### src/rtl/serial_shifter_pkg.sv
// Shared constants, FSM state type and step helper for the serial shifter.
package shifter_pkg;

  localparam int WIDTH = 32;
  localparam int SHW   = $clog2(WIDTH);

  typedef enum logic [1:0] {
    IDLE,
    SHIFT,
    DONE
  } state_t;

  function automatic logic [SHW-1:0] step_size(input logic four);
    return four ? SHW'(4) : SHW'(1);
  endfunction

endpackage

### src/rtl/serial_shifter_if.sv
// Request/result bus of the serial shifter; the master issues shifts, the shifter is the slave.
interface serial_shifter_if;
  import shifter_pkg::*;

  logic             start;
  logic [WIDTH-1:0] in;
  logic [SHW-1:0]   how_many;
  logic             dir;
  logic             arithmetic;
  logic             busy;
  logic             done;
  logic [WIDTH-1:0] out;

  modport master (
    output start, in, how_many, dir, arithmetic,
    input  busy, done, out
  );

  modport slave (
    input  start, in, how_many, dir, arithmetic,
    output busy, done, out
  );

endinterface

### src/rtl/serial_shifter_shift_step.sv
// One combinational shift step of 1 or 4 bits; the vacated bits are zero or the latched sign.
module shift_step
  import shifter_pkg::*;
(
  input  logic [WIDTH-1:0] data,
  input  logic             dir,
  input  logic             arithmetic,
  input  logic             sign,
  input  logic             four,
  output logic [WIDTH-1:0] result
);

  logic fill;

  // Sign fill applies only to arithmetic right shifts; every other case shifts in zeros.
  always_comb begin
    fill   = dir & arithmetic & sign;
    result = data;
    if (!dir) begin
      result = four ? {data[WIDTH-5:0], 4'b0000} : {data[WIDTH-2:0], 1'b0};
    end else begin
      result = four ? {{4{fill}}, data[WIDTH-1:4]} : {fill, data[WIDTH-1:1]};
    end
  end

endmodule

### src/rtl/serial_shifter.sv
// Multi-cycle serial shifter implementing RV32I SLL/SRL/SRA one small step per clock.
// Define SERIAL_SHIFTER_FAST_EN to step 4 bits per cycle while at least 4 remain.
module serial_shifter #(
  parameter int WIDTH = 32
) (
  input  logic            clk,
  input  logic            rst_n,
  serial_shifter_if.slave bus
);
  import shifter_pkg::*;

  localparam int SHW = $clog2(WIDTH);

  state_t           state_q, state_d;
  logic [WIDTH-1:0] data_q, data_d, step_out;
  logic [SHW-1:0]   count_q, count_d, step;
  logic             dir_q, dir_d;
  logic             arith_q, arith_d;
  logic             sign_q, sign_d;
  logic             use_four;

`ifdef SERIAL_SHIFTER_FAST_EN
  assign use_four = (count_q >= SHW'(4));
`else
  assign use_four = 1'b0;
`endif

  assign step = step_size(use_four);

  shift_step u_step (
    .data       (data_q),
    .dir        (dir_q),
    .arithmetic (arith_q),
    .sign       (sign_q),
    .four       (use_four),
    .result     (step_out)
  );

  always_ff @(posedge clk or negedge rst_n) begin
    if (!rst_n) begin
      state_q <= IDLE;
      data_q  <= '0;
      count_q <= '0;
      dir_q   <= 1'b0;
      arith_q <= 1'b0;
      sign_q  <= 1'b0;
    end else begin
      state_q <= state_d;
      data_q  <= data_d;
      count_q <= count_d;
      dir_q   <= dir_d;
      arith_q <= arith_d;
      sign_q  <= sign_d;
    end
  end

  // DONE accepts a new start exactly like IDLE, which gives back-to-back operation.
  always_comb begin
    state_d = state_q;
    data_d  = data_q;
    count_d = count_q;
    dir_d   = dir_q;
    arith_d = arith_q;
    sign_d  = sign_q;
    case (state_q)
      IDLE, DONE: begin
        state_d = IDLE;
        if (bus.start) begin
          data_d  = bus.in;
          count_d = bus.how_many;
          dir_d   = bus.dir;
          arith_d = bus.arithmetic;
          sign_d  = bus.in[WIDTH-1];
          state_d = (bus.how_many != '0) ? SHIFT : DONE;
        end
      end
      SHIFT: begin
        data_d  = step_out;
        count_d = count_q - step;
        if (count_d == '0) begin
          state_d = DONE;
        end
      end
      default: state_d = IDLE;
    endcase
  end

  assign bus.busy = (state_q == SHIFT);
  assign bus.done = (state_q == DONE);
  assign bus.out  = data_q;

endmodule

### src/flat_wrapper.sv
// flat-port wrapper written by rule: the top's interface ports become plain ports
module serial_shifter_flat import shifter_pkg::*;
#(
  parameter int WIDTH = 32
)
  (clk, rst_n, bus_start, bus_in, bus_how_many, bus_dir, bus_arithmetic, bus_busy, bus_done, bus_out);
  serial_shifter_if bus_i ();
  input  logic clk;
  input  logic rst_n;
  input wire logic [$bits(bus_i.start)-1:0] bus_start;
  input wire logic [$bits(bus_i.in)-1:0] bus_in;
  input wire logic [$bits(bus_i.how_many)-1:0] bus_how_many;
  input wire logic [$bits(bus_i.dir)-1:0] bus_dir;
  input wire logic [$bits(bus_i.arithmetic)-1:0] bus_arithmetic;
  output wire logic [$bits(bus_i.busy)-1:0] bus_busy;
  output wire logic [$bits(bus_i.done)-1:0] bus_done;
  output wire logic [$bits(bus_i.out)-1:0] bus_out;
  assign bus_i.start = bus_start;
  assign bus_i.in = bus_in;
  assign bus_i.how_many = bus_how_many;
  assign bus_i.dir = bus_dir;
  assign bus_i.arithmetic = bus_arithmetic;
  assign bus_busy = bus_i.busy;
  assign bus_done = bus_i.done;
  assign bus_out = bus_i.out;
  serial_shifter #(.WIDTH(WIDTH)) u_core (.clk(clk), .rst_n(rst_n), .bus(bus_i));
endmodule
### config.mk
export PLATFORM = asap7
export DESIGN_NAME = serial_shifter_flat
export DESIGN_NICKNAME = d
export VERILOG_FILES = /design/src/rtl/serial_shifter_pkg.sv /design/src/rtl/serial_shifter_if.sv /design/src/rtl/serial_shifter_shift_step.sv /design/src/rtl/serial_shifter.sv /design/src/flat_wrapper.sv
export SDC_FILE = /design/constraint.sdc
export NUM_CORES = 1
export LEC_CHECK = 0
export ABC_AREA = 0
export BUFFER_PORTS_ARGS = -buffer_cell BUFx3_ASAP7_75t_R
export CAP_MARGIN = 20
export CELL_PAD_IN_SITES_DETAIL_PLACEMENT = 1
export CELL_PAD_IN_SITES_GLOBAL_PLACEMENT = 1
export CORE_ASPECT_RATIO = 0.6
export CORE_MARGIN = 2
export CORE_UTILIZATION = 30
export CORNER = TC
export CTS_CLUSTER_DIAMETER = 8
export DETAILED_ROUTE_END_ITERATION = 8
export GPL_ROUTABILITY_DRIVEN = 0
export PLACE_DENSITY_LB_ADDON = 0.1
export SLEW_MARGIN = 5
export SYNTH_ARGS = -nofsm -noshare
export SYNTH_HDL_FRONTEND = slang
export SYNTH_SLANG_ARGS = --single-unit
### constraint.sdc
# times in ps, capacitances in fF
create_clock -name clk -period 385 [get_ports clk]
set_input_delay 77 -clock clk [delete_from_list [all_inputs] [get_ports clk]]
set_output_delay 77 -clock clk [all_outputs]
set_load 1 [all_outputs]
## Word-level counts from Yosys, hierarchy flattened

Index checks and enable logic that the tools add are counted.

- Flip-flop bits (word level): 42
- Input port bits: 42
- Output and inout port bits: 34

- $add $sub $neg: 1
- Equality and inequality tests: 4
- Multiplexer cells: 9
- Bitwise operators: 2
- Reductions and logical operators: 7

Operator list:

| cell | number |
|---|---|
| $mux W32 | 2 |
| $pmux W32 S2 | 1 |
| $pmux W5 S2 | 1 |
| $mux W2 | 3 |
| $logic_not A5 Y1 | 1 |
| $mux W5 | 1 |
| $reduce_bool A5 Y1 | 1 |
| $sub A5 B1 Y5 const B | 1 |
| $pmux W2 S2 | 1 |
| $reduce_and A2 Y1 | 2 |
| $and A1 B1 Y1 | 2 |
| $eq A2 B1 Y1 const B | 1 |
| $eq A2 B2 Y1 const B | 1 |
| $logic_not A2 Y1 | 1 |
| $ne A2 B1 Y1 const B | 1 |
| $ne A2 B2 Y1 const B | 1 |
| $reduce_bool A2 Y1 | 1 |
| $reduce_or A2 Y1 | 1 |

## Depth between registers and ports, before layout

Gate-level depths: netlist of run 1.

- Depth in word-level cells: 4
- Mapped depth: 7
- Gate-level depth less buffers: 5

## Hierarchy

Synthesis of run 1 repeated with hierarchy kept, for this count alone.

- Cell total of the unflattened synthesis: 381
- Area total of the unflattened synthesis: 47.939 µm²

Modules (own cells, without submodules):

| module | times used | cells an instance | area an instance (µm²) |
|---|---|---|---|
| serial_shifter | 1 | 235 | 33.942 |
| shift_step | 1 | 146 | 13.997 |

## Least setup slack after synthesis of run 1

No wires, ideal clock.

- Kind: flip-flop to output port
- From: reg u_core.state_q[0]
- To: out bus_busy
- Data arrival time: 179.3 ps
- Data required time: 308.0 ps
- Setup slack: 128.7 ps
- Cell stages (with the launch flop): 7
- Path buffers: 3
- Cell sequence: DFFASRHQNx1 BUFx6f INVx1 NAND2x2 INVx2 BUFx4f BUFx6f

- Word-level cells in the longest chain between the ends: 1

RTL lines:

| element | line | source |
|---|---|---|
| start, declared | serial_shifter.sv:14 | `state_t state_q, state_d;` |
| start signal, assigned | serial_shifter.sv:48 | `state_q <= state_d;` |
| $eq A2 B1 Y1 | serial_shifter.sv:88 | `assign bus.busy = (state_q == SHIFT);` |
| end, declared | flat_wrapper.sv:15 | `output wire logic [$bits(bus_i.busy)-1:0] bus_busy;` |

Every way passes these cells.

## Final worst setup path of run 1

Same ends and word-level chain as after synthesis.

==> impl_metrics.toml, run 1 <==
[layout]
layoutNonFillerInstCount = 468
multi_input_area_um2 = 18.8
fill_cells = 809
area_growth_pct = 23.9
final_util = 0.382
regArea_um2 = 15.9
final_nets = 445
finalInstanceArea_um2 = 48.4
layout-drive-gt1-share = 0.381
insertedDiodeCount = 0

[routing]
ant_nets = 0
wire_per_inst_um = 2.21
vias_per_cell = 6.45
vias = 3018
drtPass1Iterations = 4
routed_wl_um = 1040
drc_errors = 0
drt-initial-drc-count = 95

[yosys]
ys_seq_area_frac = 0.408
syn_area_per_cell_um2 = 0.132
syn_area_um2 = 39.0
ys_ff_latch = 42
yosysTopAreaCell = "DFFASRHQNx1"
synth.area.top_cells = "DFFASRHQNx1 41%, OA211x2 9.3%, AO21x1 9.0%, AOI21x1 9.0%, NAND2x1 7.4%"
synth_top_area_share = 0.408
ys_warn_count = 1
syn-instance-count = 296
synthDistinctLibCells = 28

[clock_tree]
numCtsBuffers = 5
clkSinkCount = 42
h-tree-depth = 2
clkLatencyLatePin_ps = 57
cts_setup_buffers = 0
cts_buffer_depth = 2
clk_pin_slew_ps = 25
post_cts_resized = 0
hold_buffers = 0
cts_tree = "built"
root_buffer = "BUFx4"

[critical_path]
critPathCaptureType = "output pin"
cp_num_buf_inv = 3
critical-path-max-stage-delay_ps = 88
worstReg2RegEnd = "u_core.bus.out[23]$_DFFE_PN0P_"
rrSetupSlack_ps = 102
reg2reg_depth = 3
critPathSlowestCell = "DFFASRHQNx1"
cp.depth = 4
cp-start-kind = "flop"
cp_data_required_time_ps = 308
critPathTopFamily = "buffers and inverters"
path_max_fanout = 18
crit_type = "flop to output pin"
reg2reg_from = "u_core.state_q[0]$_DFFE_PN0P_"
crit_chain = "INVx1, NAND2x2, INVx2, BUFx3"
cp.arrival_ps = 269

[min_path]
hp-class = "input pin to async pin"

[timing]
setup_violations = 0
maxSlewHeadroom = 0.449
worst_pin_slew_ps = 176
timing.final.crit_period_ps = 346
grt_setup_unrepaired = "no"
hold_viol = 0
finClkSkew_ps = 2.97
maxSlewViolCount = 0
finalCritPeriodShare = 0.898
tns_ps = 0
max_freq_mhz = 2890

[floorplanning]
io_pins = 76
start_util = 0.309
dieArea_um2 = 240
die_y_um = 12.8
fp.dieW_um = 18.7
core-area_um2 = 126
num_rows = 32

[global_route]
grt_max_degree = 67
grt_pass1_vias = 2862
grt_usage = 0.0532
globalRouteOverflowTotal = 0
grt_pass1_wl_um = 1620

[run_status]
status = "complete, no violations"

[placement]
dpl.hpwl_um = 748
placed_cells = 460
post_dp_cell_area_um2 = 47.4
io_buffers = 75

[power_and_ir_drop]
finalPower_w = 0.000916
p_leak_nw = 35.6
p_per_area_mw_per_mm2 = 18900
vdd_ir_drop_max_mv = 3.27

[run]
maxCapViolations = 0
## cell usage after synthesis
library cell and number:
INVx1 43, DFFASRHQNx1 42, AO21x1 40, NAND2x1 33
OA211x2 31, AND2x2 30, AOI21x1 30, BUFx2 10
AO32x1 4, BUFx3 4, BUFx6f 4, NOR2x1 4
AND3x1 3, AO221x1 2, BUFx12f 2, OR3x1 2
AND2x4 1, AND4x1 1, AND5x1 1, AO222x2 1
BUFx4f 1, INVx2 1, NAND2x2 1, OA21x2 1
OAI21x1 1, OAI22x1 1, OR5x1 1, TIEHIx1 1
## where the power goes
part | internal (W) | switching, W | total [W]
Clock | 0.0000456 | 0.0000428 | 0.0000884
Sequential | 0.000227 | 0.0000673 | 0.000294
Combinational | 0.000275 | 0.000259 | 0.000534
Total | 0.000547 | 0.000369 | 0.000916
## state kept, by name, summed over array words and instances, names as in the netlist
signal          flops
u_core.bus.out     32
u_core.count_q      5
u_core.state_q      2
u_core.arith_q      1
u_core.dir_q        1
u_core.sign_q       1
## worst max-delay path by stage
stage | startpoint | endpoint | slack [ps]
5_1_grt | u_core.state_q[0]$_DFFE_PN0P_ | bus_busy | 27
6_report | u_core.state_q[0]$_DFFE_PN0P_ | bus_busy | 39
3_3_place_gp | bus_start | u_core.bus.out[20]$_DFFE_PN0P_ | 107
4_1_cts | u_core.state_q[0]$_DFFE_PN0P_ | bus_busy | 37
2_1_floorplan | u_core.state_q[0]$_DFFE_PN0P_ | bus_busy | 129
3_5_place_dp | u_core.state_q[0]$_DFFE_PN0P_ | bus_busy | 105
## cell families (layout without fill, tap and decap cells)
logic type	count (synthesis)	in the layout	synth area share
simple gates	77	77	0.177
flops	42	42	0.408
other cells	1	42	0.00112
compound gates	111	111	0.305
buf+inv	65	132	0.109
## cells in the final DEF (no fill, tap or decap), drive strengths merged
cell type	count
NOR2	4
BUF	88
AO21	40
OA21	1
OAI21	1
AOI21	30
AND3	3
INV	44
AO221	2
NAND2	34
AND5	1
AO32	4
TIEHI	42
DFFASRHQN	42
AND2	31
AO222	1
OA211	31
AND4	1
OR5	1
OAI22	1
OR3	2
## worst reg2reg max path, stage delays in order (launching register included)
cell and delay [ps]:
DFFASRHQNx1 88, AND2x4 63, OA211x2 101, AOI21x1 14
## metal layers
layer / part of all wire / wire length [µm] / global-route usage
M4: 0.092 / 95 / 0.0284
M7: 0 / 0 / 0
M5: 0.044 / 46 / 0.0144
M3: 0.40 / 416 / 0.0865
M2: 0.46 / 476 / 0.133
M6: 0 / 0 / 0
## metrics by stage
stage / hold WS [ps] / worst slack [ps]
final: 31.8 / 39.3
after global routing: 33.2 / 27.0
after CTS: 34.9 / 36.7
after detailed placement: 72.0 / 105
after global placement: 72.2 / 107
after floorplan: 55.8 / 129
## area by class of cell
class,instances,area share
tie,42,0.0380
tap,64,0.0386
inverter,44,0.0401
clock buffer,8,0.0199
timing repair buffer,80,0.145
multi-input combinational,188,0.390
sequential,42,0.329
(Power assumes the default switching activity.)
==> inputs of run 2 (changes only) <==
--- a/config.mk
+++ b/config.mk
@@ -11,7 +11,7 @@
 export CELL_PAD_IN_SITES_DETAIL_PLACEMENT = 1
 export CELL_PAD_IN_SITES_GLOBAL_PLACEMENT = 1
 export CORE_ASPECT_RATIO = 0.6
-export CORE_MARGIN = 2
+export CORE_MARGIN = 1.2
 export CORE_UTILIZATION = 30
 export CORNER = TC
 export CTS_CLUSTER_DIAMETER = 8
==> impl_metrics.toml, run 2 (synthesis results as in run 1) <==
[placement]
dpl.hpwl_um = 690
io_buffers = 75

[timing]
finClkSkew_ps = 4.17
maxSlewHeadroom = 0.346
hold_viol = 0
maxSlewViolCount = 0
worst_pin_slew_ps = 209
holdWs_ps = 33.3
timing.final.crit_period_ps = 355
finalCritPeriodShare = 0.921
tns_ps = 0
max_freq_mhz = 2820
setup_violations = 0
grt_setup_unrepaired = "no"

[floorplanning]
num_rows = 32
fp.dieW_um = 17.1
dieArea_um2 = 192
die_y_um = 11.2
start_util = 0.309
io_pins = 76
core-area_um2 = 126

[critical_path]
critPathCaptureType = "output pin"
path_max_fanout = 20
rrSetupSlack_ps = 86
crit_type = "flop to output pin"
cp-start-kind = "flop"
cp_data_required_time_ps = 308
reg2reg_depth = 3
cp.arrival_ps = 278

[run]
maxCapViolations = 0

[layout]
layout_commonest_cell = "BUFx3"
area_growth_pct = 23.9
final_nets = 445
fill_cells = 799
largest_reg_flops = 32
insertedDiodeCount = 0
layout-drive-gt1-share = 0.381
layout_common_cells = "80 x BUFx3, 43 x INVx1, 42 x DFFASRHQNx1, 42 x TIEHIx1, 40 x AO21x1"

[routing]
drtPass1Iterations = 2
wire_per_inst_um = 2.09
drc_errors = 0
drt-initial-drc-count = 86
vias_per_cell = 6.61
vias = 3094
wl_m2_um = 478
wl_m4_um = 67
ant_nets = 0
routed_wl_um = 978
wl_m3_um = 400

[global_route]
globalRouteOverflowTotal = 0
m4_usage = 0.0245
grt_pass1_vias = 2953
busiest_layer = "M2"
grt_pass1_wl_um = 1560
grt_usage = 0.0631
gr-usage-m3 = 0.107
grtUsagem2 = 0.161
grt_max_degree = 67

[power_and_ir_drop]
p_per_area_mw_per_mm2 = 19000
vdd_ir_drop_max_mv = 3.66
p_leak_nw = 35.6

[clock_tree]
cts_buffer_depth = 2
numCtsBuffers = 5
cts_setup_buffers = 0
hold_buffers = 0
cts_tree = "built"
clk_pin_slew_ps = 27
root_buffer = "BUFx4"
h-tree-depth = 2
clkLatencyLatePin_ps = 58
post_cts_resized = 0
clkSinkCount = 42

[min_path]
hp-class = "input pin to async pin"

[run_status]
status = "complete, no violations"
## run 2: cell counts in the layout (fill, tap and decap cells not counted)
No cell type changed its count.
## run 2: final timing paths
path / startpoint / endpoint
min in group clk: bus_arithmetic / u_core.arith_q$_DFFE_PN0P_
max: u_core.state_q[0]$_DFFE_PN0P_ / bus_busy
min: rst_n / u_core.bus.out[16]$_DFFE_PN0P_
max in group asynchronous: rst_n / u_core.bus.out[23]$_DFFE_PN0P_
min reg2reg: u_core.bus.out[31]$_DFFE_PN0P_ / u_core.bus.out[30]$_DFFE_PN0P_
max reg2reg: u_core.state_q[0]$_DFFE_PN0P_ / u_core.bus.out[5]$_DFFE_PN0P_
## run 2: power by group
part           internal (W)  leakage, nW   total, W  switching (W)
clock network     0.0000456         1.21  0.0000894      0.0000438
logic              0.000275         26.6   0.000533       0.000258
registers          0.000227         7.78   0.000296      0.0000692
## run 2: routing by layer
| layer | vias up | share of wire |
|---|---|---|
| M1 | 1164 | - |
| M2 | 1723 | 0.49 |
| M3 | 163 | 0.41 |
| M4 | 44 | 0.069 |
| M5 | 0 | 0.032 |
| M6 | 0 | 0 |
| M7 | - | 0 |
## run 2: final cells by class
type,count,area (µm²),share of cell area
tie cells,42,1.84,0.0380
repair buffers,80,7.00,0.145
multi-input cells,188,18.8,0.390
well taps,64,1.87,0.0386
flip-flops and latches,42,15.9,0.329
clock buffers,8,0.962,0.0199
inverters,44,1.94,0.0401
## run 2: worst max-delay path: stages, from the launching register on
cell and delay, ps:
DFFASRHQNx1 89, INVx1 32, NAND2x2 14, INVx2 45, BUFx3 35
## run 2: through the flow
stage	instance area (µm²)	worst slack (ps)	utilization	std cells	power, W
4_1_cts	48.4	32.2	0.382	468	0.000926
2_1_floorplan	40.8	129	-	337	0.000730
3_3_place_gp	47.4	103	0.375	460	0.000837
5_1_grt	48.4	18.5	0.382	468	0.000964
6_report	48.4	30.2	0.382	468	0.000918
3_5_place_dp	47.4	99.8	0.375	460	0.000839
